**src/rtl/control_fsm.sv**
```systemverilog
// ----------------------------------------------------------------------------
// control_fsm
//   Multicycle RV32I control unit. Sequences fetch, decode, execute, memory
//   and writeback for one instruction at a time and drives every datapath
//   load enable, mux select, ALU/compare op and the memory handshake.
//   Outputs are combinational from the current state plus the decoded
//   instruction fields returned by the datapath.
//
// Ports
//   clk, rst           clock (rising edge) / asynchronous active-high reset
//   opcode, funct3,    instruction fields from IR (only funct7[5] is used)
//   funct7
//   br_en              comparator result from the datapath
//   mem_resp           one-cycle memory completion strobe
//   mem_addr_lo        MAR[1:0], positions the store byte enables
//   load_*             register load enables
//   *mux_sel           datapath mux selects
//   loader_mask        load width/sign (funct3 of the load)
//   aluop, cmpop       ALU operation / branch comparison
//   mem_read/write     memory strobes, held for the whole wait
//   mem_byte_enable    write byte mask
// ----------------------------------------------------------------------------
module control_fsm (
   input  logic       clk,
   input  logic       rst,
   input  logic [6:0] opcode,
   input  logic [2:0] funct3,
   input  logic [6:0] funct7,
   input  logic       br_en,
   input  logic       mem_resp,
   input  logic [1:0] mem_addr_lo,
   output logic       load_pc,
   output logic       load_ir,
   output logic       load_regfile,
   output logic       load_mar,
   output logic       load_mdr,
   output logic       load_data_out,
   output logic       pcmux_sel,
   output logic       alumux1_sel,
   output logic       marmux_sel,
   output logic       cmpmux_sel,
   output logic [2:0] alumux2_sel,
   output logic [2:0] regfilemux_sel,
   output logic [2:0] loader_mask,
   output logic [2:0] aluop,
   output logic [2:0] cmpop,
   output logic       mem_read,
   output logic       mem_write,
   output logic [3:0] mem_byte_enable
);

   // rv32i_opcode encodings
   localparam logic [6:0] OP_LUI   = 7'b0110111;
   localparam logic [6:0] OP_AUIPC = 7'b0010111;
   localparam logic [6:0] OP_JAL   = 7'b1101111;
   localparam logic [6:0] OP_JALR  = 7'b1100111;
   localparam logic [6:0] OP_BR    = 7'b1100011;
   localparam logic [6:0] OP_LOAD  = 7'b0000011;
   localparam logic [6:0] OP_STORE = 7'b0100011;
   localparam logic [6:0] OP_IMM   = 7'b0010011;
   localparam logic [6:0] OP_REG   = 7'b0110011;

   // alu_ops encodings
   localparam logic [2:0] ALU_ADD = 3'b000;
   localparam logic [2:0] ALU_SLL = 3'b001;
   localparam logic [2:0] ALU_SRA = 3'b010;
   localparam logic [2:0] ALU_SUB = 3'b011;
   localparam logic [2:0] ALU_XOR = 3'b100;
   localparam logic [2:0] ALU_SRL = 3'b101;
   localparam logic [2:0] ALU_OR  = 3'b110;
   localparam logic [2:0] ALU_AND = 3'b111;

   // branch_funct3_t encodings used directly by the control
   localparam logic [2:0] CMP_BEQ  = 3'b000;
   localparam logic [2:0] CMP_BLT  = 3'b100;
   localparam logic [2:0] CMP_BLTU = 3'b110;

   // arithmetic funct3 values
   localparam logic [2:0] F3_ADD  = 3'b000;
   localparam logic [2:0] F3_SLL  = 3'b001;
   localparam logic [2:0] F3_SLT  = 3'b010;
   localparam logic [2:0] F3_SLTU = 3'b011;
   localparam logic [2:0] F3_XOR  = 3'b100;
   localparam logic [2:0] F3_SR   = 3'b101;
   localparam logic [2:0] F3_OR   = 3'b110;

   // store funct3 values
   localparam logic [2:0] F3_SB = 3'b000;
   localparam logic [2:0] F3_SH = 3'b001;

   // alumux2 selects
   localparam logic [2:0] A2_I_IMM = 3'd0;
   localparam logic [2:0] A2_U_IMM = 3'd1;
   localparam logic [2:0] A2_B_IMM = 3'd2;
   localparam logic [2:0] A2_S_IMM = 3'd3;
   localparam logic [2:0] A2_RS2   = 3'd4;
   localparam logic [2:0] A2_J_IMM = 3'd5;
   localparam logic [2:0] A2_NOT1  = 3'd6;

   // regfilemux selects
   localparam logic [2:0] RF_ALU   = 3'd0;
   localparam logic [2:0] RF_BR_EN = 3'd1;
   localparam logic [2:0] RF_U_IMM = 3'd2;
   localparam logic [2:0] RF_LOAD  = 3'd3;
   localparam logic [2:0] RF_PC4   = 3'd4;

   typedef enum logic [4:0] {
      FETCH1, FETCH2, FETCH3, DECODE,
      S_IMM, S_REG, S_LUI, S_AUIPC, S_BR, S_JAL, S_JALR1, S_JALR2,
      CALC_ADDR, LD1, LD2, ST1, ST2
   } state_t;

   state_t state, next_state;

   // ALU op for register/immediate arithmetic. Only the register form uses
   // funct7[5] to pick sub; both forms use it to pick sra over srl.
   // slt/sltu results come from the comparator, so the ALU op is left at add.
   function automatic logic [2:0] arith_aluop(input logic [2:0] f3,
                                              input logic       alt,
                                              input logic       is_reg);
      logic [2:0] op;
      op = ALU_ADD;
      case (f3)
         F3_ADD:  op = (is_reg && alt) ? ALU_SUB : ALU_ADD;
         F3_SLL:  op = ALU_SLL;
         F3_XOR:  op = ALU_XOR;
         F3_SR:   op = alt ? ALU_SRA : ALU_SRL;
         F3_OR:   op = ALU_OR;
         3'b111:  op = ALU_AND;
         default: op = ALU_ADD;
      endcase
      return op;
   endfunction

   // Store byte mask aligned to the MAR low bits.
   function automatic logic [3:0] store_mask(input logic [2:0] f3,
                                             input logic [1:0] lo);
      logic [3:0] m;
      case (f3)
         F3_SB:   m = 4'b0001 << lo;
         F3_SH:   m = 4'b0011 << {lo[1], 1'b0};
         default: m = 4'b1111;
      endcase
      return m;
   endfunction

   always_ff @(posedge clk or posedge rst) begin
      if (rst) state <= FETCH1;
      else     state <= next_state;
   end

   always_comb begin
      load_pc         = 1'b0;
      load_ir         = 1'b0;
      load_regfile    = 1'b0;
      load_mar        = 1'b0;
      load_mdr        = 1'b0;
      load_data_out   = 1'b0;
      pcmux_sel       = 1'b0;
      alumux1_sel     = 1'b0;
      marmux_sel      = 1'b0;
      cmpmux_sel      = 1'b0;
      alumux2_sel     = A2_I_IMM;
      regfilemux_sel  = RF_ALU;
      loader_mask     = 3'b000;
      aluop           = ALU_ADD;
      cmpop           = CMP_BEQ;
      mem_read        = 1'b0;
      mem_write       = 1'b0;
      mem_byte_enable = 4'b1111;
      next_state      = state;

      // While reset is held the state register already sits in FETCH1, but
      // its load_mar must not reach the datapath, so decoding is gated off.
      if (!rst) begin
         case (state)
            FETCH1: begin
               load_mar   = 1'b1;
               next_state = FETCH2;
            end
            FETCH2: begin
               mem_read = 1'b1;
               load_mdr = 1'b1;
               if (mem_resp) next_state = FETCH3;
            end
            FETCH3: begin
               load_ir    = 1'b1;
               next_state = DECODE;
            end
            DECODE: begin
               case (opcode)
                  OP_IMM:   next_state = S_IMM;
                  OP_REG:   next_state = S_REG;
                  OP_LUI:   next_state = S_LUI;
                  OP_AUIPC: next_state = S_AUIPC;
                  OP_BR:    next_state = S_BR;
                  OP_JAL:   next_state = S_JAL;
                  OP_JALR:  next_state = S_JALR1;
                  OP_LOAD,
                  OP_STORE: next_state = CALC_ADDR;
                  default: begin
                     // Unsupported opcode: skip it.
                     load_pc    = 1'b1;
                     next_state = FETCH1;
                  end
               endcase
            end
            S_IMM, S_REG: begin
               load_regfile = 1'b1;
               load_pc      = 1'b1;
               next_state   = FETCH1;
               if (state == S_REG) alumux2_sel = A2_RS2;
               if (funct3 == F3_SLT || funct3 == F3_SLTU) begin
                  // Compare rs1 against the immediate (IMM) or rs2 (REG).
                  cmpmux_sel     = (state == S_IMM);
                  cmpop          = (funct3 == F3_SLT) ? CMP_BLT : CMP_BLTU;
                  regfilemux_sel = RF_BR_EN;
               end else begin
                  aluop = arith_aluop(funct3, funct7[5], state == S_REG);
               end
            end
            S_LUI: begin
               regfilemux_sel = RF_U_IMM;
               load_regfile   = 1'b1;
               load_pc        = 1'b1;
               next_state     = FETCH1;
            end
            S_AUIPC: begin
               alumux1_sel  = 1'b1;
               alumux2_sel  = A2_U_IMM;
               load_regfile = 1'b1;
               load_pc      = 1'b1;
               next_state   = FETCH1;
            end
            S_BR: begin
               alumux1_sel = 1'b1;
               alumux2_sel = A2_B_IMM;
               cmpop       = funct3;
               pcmux_sel   = br_en;
               load_pc     = 1'b1;
               next_state  = FETCH1;
            end
            S_JAL: begin
               regfilemux_sel = RF_PC4;
               load_regfile   = 1'b1;
               alumux1_sel    = 1'b1;
               alumux2_sel    = A2_J_IMM;
               pcmux_sel      = 1'b1;
               load_pc        = 1'b1;
               next_state     = FETCH1;
            end
            S_JALR1: begin
               // rd and PC update on the same edge, so the target uses the
               // pre-edge rs1 even when rd == rs1.
               regfilemux_sel = RF_PC4;
               load_regfile   = 1'b1;
               pcmux_sel      = 1'b1;
               load_pc        = 1'b1;
               next_state     = S_JALR2;
            end
            S_JALR2: begin
               // PC &= ~1 to clear the target's low bit.
               alumux1_sel = 1'b1;
               alumux2_sel = A2_NOT1;
               aluop       = ALU_AND;
               pcmux_sel   = 1'b1;
               load_pc     = 1'b1;
               next_state  = FETCH1;
            end
            CALC_ADDR: begin
               marmux_sel = 1'b1;
               load_mar   = 1'b1;
               if (opcode == OP_STORE) begin
                  alumux2_sel   = A2_S_IMM;
                  load_data_out = 1'b1;
                  next_state    = ST1;
               end else begin
                  next_state    = LD1;
               end
            end
            LD1: begin
               mem_read = 1'b1;
               load_mdr = 1'b1;
               if (mem_resp) next_state = LD2;
            end
            LD2: begin
               loader_mask    = funct3;
               regfilemux_sel = RF_LOAD;
               load_regfile   = 1'b1;
               load_pc        = 1'b1;
               next_state     = FETCH1;
            end
            ST1: begin
               mem_write       = 1'b1;
               mem_byte_enable = store_mask(funct3, mem_addr_lo);
               if (mem_resp) next_state = ST2;
            end
            ST2: begin
               load_pc    = 1'b1;
               next_state = FETCH1;
            end
            default: next_state = FETCH1;
         endcase
      end
   end

endmodule

```
**config.mk**
```make
export PLATFORM = ihp-sg13g2
export DESIGN_NAME = control_fsm
export DESIGN_NICKNAME = d
export VERILOG_FILES = /design/src/rtl/control_fsm.sv
export SDC_FILE = /design/constraint.sdc
export NUM_CORES = 1
export LEC_CHECK = 0
export BUFFER_PORTS_ARGS = -buffer_cell sg13g2_buf_2
export CAP_MARGIN = 10
export CORE_UTILIZATION = 40
export CTS_CLUSTER_DIAMETER = 40
export DETAILED_ROUTE_END_ITERATION = 7
export PLACE_DENSITY = 0.77
export SYNTH_ARGS = -nofsm -noshare
export SYNTH_HDL_FRONTEND = slang
export SYNTH_SLANG_ARGS = --single-unit
```
**constraint.sdc**
```tcl
create_clock -name clk -period 1.7 [get_ports clk]
set_input_delay 0.17 -clock clk [delete_from_list [all_inputs] [get_ports clk]]
set_output_delay 0.17 -clock clk [all_outputs]
set_load 0.1 [all_outputs]
```
==> results of run 1 <==
-- area by class of cell --
class                      count  area (sq um)
clock buffer                   3          27.2
clock inverter                 1          5.44
fill                         290          2120
inverter                      11          67.1
multi-input combinational    126          1310
sequential                     5           249
timing repair buffer          58           508
-- synth_stat cells, drive strengths merged, types with 7 or more instances --
library cell / number
a21o: 7
a21oi: 12
and2: 7
buf: 10
inv: 11
nand2: 14
nand2b: 11
nor2: 10
nor2b: 8
nor3: 10
o21ai: 14
-- where the power goes --
group | switching (uW) | internal (uW)
Sequential | 29.4 | 188
Combinational | 300 | 160
Clock | 33.3 | 36.4
-- logic make-up after synthesis --
logic type / after synthesis / synth area share (%)
compound gates: 40 / 23.1
xor+xnor: 4 / 3.23
buf+inv: 21 / 13.9
flops: 5 / 13.6
mux: 1 / 1.01
simple gates: 81 / 45.1
-- worst paths after layout --
check | endpoint | slack, ps | cells past startpoint
worst max register to register | state[2] | 510 | 6
min in group asynchronous | state[2] | 310 | 2
worst max-delay path | loader_mask[1] | 190 | 5
max in group asynchronous | state[3] | 1370 | 2
worst min-delay path | state[4] | 240 | 3
worst min register to register | state[2] | 360 | 1
-- per-layer routing --
metal	part of all wire, %	global-route usage [%]	up-vias
Metal5	0.16	0	-
Metal4	0.94	0	2
Metal3	40	8.43	19
Metal2	59	16.9	518
Metal1	-	-	631
-- through the flow --
stage / hold WS (ps) / setup TNS [ps] / power, uW / std cells / setup slack (ps)
floorplan: 289 / -334 / 667 / 152 / -168
global placement: 343 / 0 / 670 / 200 / 427
detailed placement: 346 / 0 / 676 / 200 / 376
CTS: 234 / 0 / 747 / 204 / 200
global route: 239 / 0 / 792 / 204 / 30.9
finish: 242 / 0 / 747 / 204 / 192
-- placed cells by master (no fill, tap or decap), drive strengths merged --
cell type and count:
buf 61, o21ai 14, nand2 14, inv 12, a21oi 12, nand2b 11
nor2 10, nor3 10, nor2b 8, a21o 7, and2 7, a22oi 6
nor4 6, dfrbpq 5, or2 4, xor2 4, nand4 3, nand3 3
or4 2, or3 2, and4 1, mux2 1, a221oi 1
-- critical path: stages (launching register included) --
cell and delay (ps):
sg13g2_dfrbpq_2 230, sg13g2_buf_1 160, sg13g2_nand3_1 180, sg13g2_nor3_1 250
sg13g2_and2_1 150, sg13g2_buf_2 220
==> impl_metrics.ini, run 1 <==
[outcome]
run_status = complete, no violations

[worst_hold_path]
hold_path.startpoint = mem_resp
worst_hold_path_type = in2reg

[timing]
tightest_slew_ps = 250
maxSlewViolCount = 0
post-route-period-util_pct = 88.7
finalHoldViolCount = 0
max_fanout_violation_count = 0
maxSlewHeadroom_pct = 90.0
max_freq_mhz = 663
endpoints_failing_setup = 0
grt_setup_unrepaired = false
clock-skew-final_ps = 4.04
layout_min_cycle_time_ps = 1510

[yosys]
syn_avg_cell_area_sq_um = 11.8
dominantRegCellSynth = sg13g2_dfrbpq_1
netlist.area_leader.share_pct = 13.6
count_of_state_elements_after_synthesis = 5
mappedNetlistArea_sq_mm = 0.00180
syn-instance-count = 152
share_of_synthesized_area_occupied_by_flip_flops_and_latches_pct = 13.6
ys_warn_count = 1
ys_types = 32
synth_area_leaders = sg13g2_dfrbpq_1, sg13g2_o21ai_1, sg13g2_buf_8
postSynthNetCount = 175
synth.largest_area_cell = sg13g2_dfrbpq_1

[detailed_routing]
via_count = 1170
final_antenna_net_count = 0
dr.pass1.iters = 4
metal4WireLength_um = 42
wl_metal3_um = 1780
avgViaCountPerCell = 5.74
drc = 0
totalWireLength_um = 4490
routedLengthmetal2_um = 2660
avgRoutedWirePerCell_um = 22.0
drt_iter0_drc = 90

[critical_path]
category_of_the_critical_setup_timing_path = reg2out
critical_path_peak_fanout = 7
timing.critical_path.from = state[2]
setup.worst_path.start_class = register
cp-end-kind = primary output
req_time_crit_path_ps = 1530
timing.rr.start = state[1]
worst_ep_arrival_time_ps = 1340

[clock_network]
clock-root-buffer = sg13g2_buf_2
worst_path_clk_slew_ps = 40
clock_tree.buffer_depth = 2
cts_htree_levels = 1
cts_buffers = 3
clkSinkCount = 5
cts_tree = done
clk_latency_ps = 150
cts_repair_resize_count = 0
cts.hold.buffers_added = 0
number_of_buffers_inserted_to_repair_setup_after_cts = 0

[cells_and_area]
share_of_final_layout_standard_cells_stronger_than_drive_strength_1_pct = 35.3
regMostFlops = state
syn_to_final_growth_pct = 20.7
final_core_utilization_pct = 50.6
largest_registers = state x5
fin_nets = 228
fin_area_sq_mm = 0.00217
largest_reg_flops = 5
antenna_cells_inserted = 0

[global_routing]
global_route.usage.total_pct = 6.03
antenna_found_initial = 0
grt_max_degree = 9
grt_overflow = 0
grt_first_pass_wirelength_um = 7130
first_global_vias = 1131

[floorplanning]
fp-row-count = 17
core-area_sq_mm = 0.00429
floorplan.die.width_um = 102
floorplan.tapcells = 0
die_height_um = 102
die-area_sq_mm = 0.0104
num_io_pins = 54
starting_density_of_the_core_pct = 41.9

[placed_design]
placed_area_sq_mm = 0.00214
globalplace.congestion = 0.508
hpwl_um = 3730
port_buffers = 47

[pwr]
power.ir.vdd_worst_uv = 3040
static_leakage_uw = 0.140
power.density_cell_area_mw_per_mm2 = 345

[run]
cap_viol_max_count = 0
No activity file was read; power rests on OpenSTA's default activity.
==> inputs of run 2 (changes only) <==
Settings changed: CORE_AREA from default to 18 18 81 84, CORE_UTILIZATION 40 to default, DIE_AREA from default to 0 0 99 102, PLACE_DENSITY 0.77 to 0.85.
==> run 2 against run 1 <==
Against the previous run: via count grew 1.1%; clock skew shrank 2.8 ps; critical path type unchanged; sequential share of layout area is the same; critical path depth is the same.
==> impl_metrics.ini, run 2 (synthesis gave the netlist of run 1 again) <==
[detailed_routing]
metal4WireLength_um = 10
dr.pass1.iters = 4
routedLengthmetal2_um = 2360
drc = 0
drt_iter0_drc = 142
avgRoutedWirePerCell_um = 21.9
via_count = 1183
avgViaCountPerCell = 5.80
final_antenna_net_count = 0
wl_metal3_um = 2100
totalWireLength_um = 4480

[critical_path]
cp_cell_sequence = buf_1 > nand3_1 > nor3_1 > and2_1 > buf_2
critical_path.max_stage_delay_ps = 240
critical_path_cell_count = 5
crit_buf_inv = 2
worst_ep_arrival_time_ps = 1330
r2r.worst_path.cells = 6
req_time_crit_path_ps = 1530
crit_family = simple AND/OR/NAND/NOR gates
setup.worst_path.start_class = register
timing.rr.start = state[3]
critical-path-slowest-cell = sg13g2_nor3_1
category_of_the_critical_setup_timing_path = reg2out
timing.critical_path.from = state[2]
cp-end-kind = primary output
critical_path_peak_fanout = 8

[clock_network]
cts_tree = done
number_of_buffers_inserted_to_repair_setup_after_cts = 0
cts_repair_resize_count = 0
clkSinkCount = 5
clock_tree.buffer_depth = 2
cts.hold.buffers_added = 0
cts_buffers = 3
worst_path_clk_slew_ps = 40
cts_htree_levels = 1
clk_latency_ps = 140
clock-root-buffer = sg13g2_buf_2

[cells_and_area]
syn_to_final_growth_pct = 20.7
final_cell_count_no_fill = 204
regMostFlops = state
largest_registers = state x5
share_of_final_layout_standard_cells_stronger_than_drive_strength_1_pct = 35.3
fin_nets = 228
mostFrequentLayoutCells = sg13g2_buf_2, sg13g2_o21ai_1, sg13g2_nand2_1
fillers = 261
largest_reg_flops = 5
final_common_cell = sg13g2_buf_2
antenna_cells_inserted = 0
final_core_utilization_pct = 54.1

[floorplanning]
floorplan.die.width_um = 99
starting_density_of_the_core_pct = 44.8
num_io_pins = 54
core-area_sq_mm = 0.00401
fp-row-count = 17
floorplan.tapcells = 0
die-area_sq_mm = 0.0101
die_height_um = 102

[global_routing]
grt_overflow = 0
global_route.usage.total_pct = 6.14
grt_first_pass_wirelength_um = 7130
grt_max_degree = 9
antenna_found_initial = 0
first_global_vias = 1158

[timing]
max_freq_mhz = 666
grt_setup_unrepaired = false
post-route-period-util_pct = 88.3
layout_min_cycle_time_ps = 1500
tightest_slew_ps = 242
clock-skew-final_ps = 1.27
maxSlewViolCount = 0
finalHoldViolCount = 0
max_fanout_violation_count = 0
endpoints_failing_setup = 0
maxSlewHeadroom_pct = 90.4

[pwr]
static_leakage_uw = 0.122
power.ir.vdd_worst_uv = 9890
power.density_cell_area_mw_per_mm2 = 345

[outcome]
run_status = complete, no violations

[placed_design]
port_buffers = 47
globalplace.congestion = 0.495
inst_count_dp = 200
hpwl_um = 3740

[worst_hold_path]
worst_hold_path.num_cells = 3
hold_path.startpoint = mem_resp
worst_hold_path_type = in2reg

[run]
cap_viol_max_count = 0
-- run 2: area by class of cell --
class	instances	area, sq um	share of cell area (%)
Clock inverter	1	5.44	0.251
Multi-Input combinational cell	126	1310	60.5
Clock buffer	3	27.2	1.26
Sequential cell	5	249	11.5
Inverter	11	67.1	3.10
Timing Repair Buffer	58	508	23.4
-- run 2: through the flow --
stage	worst slack, ps	area, sq um	total power (uW)	hold slack, ps	setup TNS [ps]
after floorplan	-168	1820	667	289	-334
after global placement	399	2140	675	360	0
after detailed placement	377	2140	681	360	0
after CTS	206	2170	749	237	0
after global routing	58.3	2170	798	242	0
final	199	2170	748	245	0
-- run 2: final timing paths --
check / slack [ps] / to
max: 200 / loader_mask[1]
min: 240 / state[4]
max reg2reg: 600 / state[2]
min reg2reg: 370 / state[2]
max in group asynchronous: 1350 / state[0]
min in group asynchronous: 320 / state[4]
-- run 2: power by group --
| part | internal (uW) | switching, uW |
|---|---|---|
| clock | 36.3 | 28.2 |
| sequential | 189 | 20.2 |
| combinational | 164 | 310 |
-- run 2: worst min-delay path: stages --
cell and delay [ps]:
sg13g2_buf_2 70, sg13g2_a22oi_1 80, sg13g2_inv_1 40
-- run 2: routing by layer --
metal | up-vias | share of wire (%) | global-route usage (%)
Metal5 | - | 0 | 0
Metal4 | 0 | 0.22 | 0
Metal3 | 6 | 47 | 9.74
Metal2 | 541 | 53 | 15.4
Metal1 | 636 | - | -
==> inputs of run 3 (changes only) <==
Settings changed: GPL_ROUTABILITY_DRIVEN from default to 0, REMOVE_ABC_BUFFERS from default to 1.
==> run 3 against run 2 <==
Against the previous run: worst hold slack got worse by 15 ps; combinational power decreased by 4%; critical path depth increased by 1; global-route usage decreased by 0.094 points; critical path type unchanged; critical endpoint is now alumux2_sel[1].
==> impl_metrics.ini, run 3 (synthesis gave the netlist of run 1 again) <==
[cells_and_area]
share_of_final_layout_standard_cells_stronger_than_drive_strength_1_pct = 32.0
antenna_cells_inserted = 0
syn_to_final_growth_pct = 19.0
final_common_cell = sg13g2_buf_2
mostFrequentLayoutCells = sg13g2_buf_2, sg13g2_o21ai_1, sg13g2_nand2_1, sg13g2_inv_1
fin_nets = 227
fin_area_sq_mm = 0.00214
regMostFlops = state
largest_registers = state x5
largest_reg_flops = 5

[clock_network]
cts_tree = done
clk_latency_ps = 140
clock_tree.buffer_depth = 2
cts_buffers = 3
cts.hold.buffers_added = 0
worst_path_clk_slew_ps = 40
clock-root-buffer = sg13g2_buf_2
cts_repair_resize_count = 0
cts_htree_levels = 1
clkSinkCount = 5
number_of_buffers_inserted_to_repair_setup_after_cts = 0

[pwr]
switchingPower_uw = 356
static_leakage_uw = 0.124
sw_frac_of_total_pct = 48.2
p_clk_share_pct = 8.9
finalPower_uw = 738
power.density_cell_area_mw_per_mm2 = 345
power.share.combinational_pct = 62.0
power_frac_seq_pct = 29.1
power.internal_uw = 382
power.ir.vdd_worst_uv = 3070

[global_routing]
grt_max_degree = 9
grt_first_pass_wirelength_um = 7150
first_global_vias = 1193
antenna_found_initial = 0
global_route.usage.total_pct = 6.05
grt_overflow = 0

[floorplanning]
floorplan.die.width_um = 99
core-area_sq_mm = 0.00401
fp-row-count = 17
die_height_um = 102
die-area_sq_mm = 0.0101
starting_density_of_the_core_pct = 44.8
floorplan.tapcells = 0
num_io_pins = 54

[critical_path]
category_of_the_critical_setup_timing_path = reg2out
cp-end-kind = primary output
worst_ep_arrival_time_ps = 1330
timing.critical_path.from = state[2]
req_time_crit_path_ps = 1530
timing.rr.start = state[0]
critical_path_peak_fanout = 7
setup.worst_path.start_class = register

[worst_hold_path]
worst_hold_path_type = in2reg
hold_path.startpoint = mem_resp

[timing]
post-route-period-util_pct = 88.1
clock-skew-final_ps = 5.47
max_fanout_violation_count = 0
maxSlewHeadroom_pct = 90.9
grt_setup_unrepaired = false
finalSetupTns_ps = 0
tightest_slew_ps = 229
maxSlewViolCount = 0
max_freq_mhz = 668
layout_min_cycle_time_ps = 1500
endpoints_failing_setup = 0
final.hold.worst_slack_ps = 230
finalHoldViolCount = 0

[outcome]
run_status = complete, no violations

[detailed_routing]
avgRoutedWirePerCell_um = 21.5
drc = 0
totalWireLength_um = 4360
via_count = 1180
dr.pass1.iters = 4
final_antenna_net_count = 0
avgViaCountPerCell = 5.81
drt_iter0_drc = 78

[placed_design]
hpwl_um = 3620
port_buffers = 47
placed_area_sq_mm = 0.00210

[run]
cap_viol_max_count = 0
[run 3: changes by cell type in the layout (fill, tap and decap cells not counted), sizes merged]
cell / before / now
buf: 61 / 60
[run 3: path summary, 6_finish.rpt]
kind | to | cells after the start | slack [ps]
max in group asynchronous | state[0] | 2 | 1290
worst min register to register | state[4] | 2 | 400
worst min-delay path | state[4] | 3 | 230
worst max-delay path | alumux2_sel[1] | 6 | 200
worst max register to register | state[2] | 6 | 490
min in group asynchronous | state[4] | 2 | 380
[run 3: final cells by class]
class                      instances  area [sq um]
clock buffer                       3          27.2
clock inverter                     1          5.44
fill                             258          1870
inverter                          11          59.9
multi-input combinational        126          1300
sequential                         5           245
timing repair buffer              57           499
[run 3: critical path: stages (launching register included)]
cell             delay [ps]
sg13g2_dfrbpq_1         260
sg13g2_nor2b_1          220
sg13g2_nand2_1          130
sg13g2_nor3_2           120
sg13g2_nand2b_1         140
sg13g2_o21ai_1           70
sg13g2_buf_2            240
[run 3: power groups by stage]
stage | clock [uW] | combinational, uW | sequential [uW]
floorplan | 0 | 317 | 239
global placement | 0 | 446 | 215
detailed placement | 0 | 452 | 215
CTS | 67.0 | 453 | 214
global route | 74.6 | 490 | 217
finish | 65.6 | 457 | 215
[run 3: metrics by stage]
| stage | worst slack (ps) | utilization (%) | cells |
|---|---|---|---|
| after floorplan | -766 | - | 142 |
| after global placement | 384 | 52.5 | 199 |
| after detailed placement | 365 | 52.5 | 199 |
| after CTS | 201 | 53.3 | 203 |
| after global routing | 71.0 | 53.3 | 203 |
| final | 202 | 53.3 | 203 |
[run 3: per-layer routing]
metal	global-route usage (%)	wire length, um	up-vias
Metal5	0	0	-
Metal4	0	88	0
Metal3	9.18	1950	23
Metal2	15.7	2320	525
Metal1	-	-	632
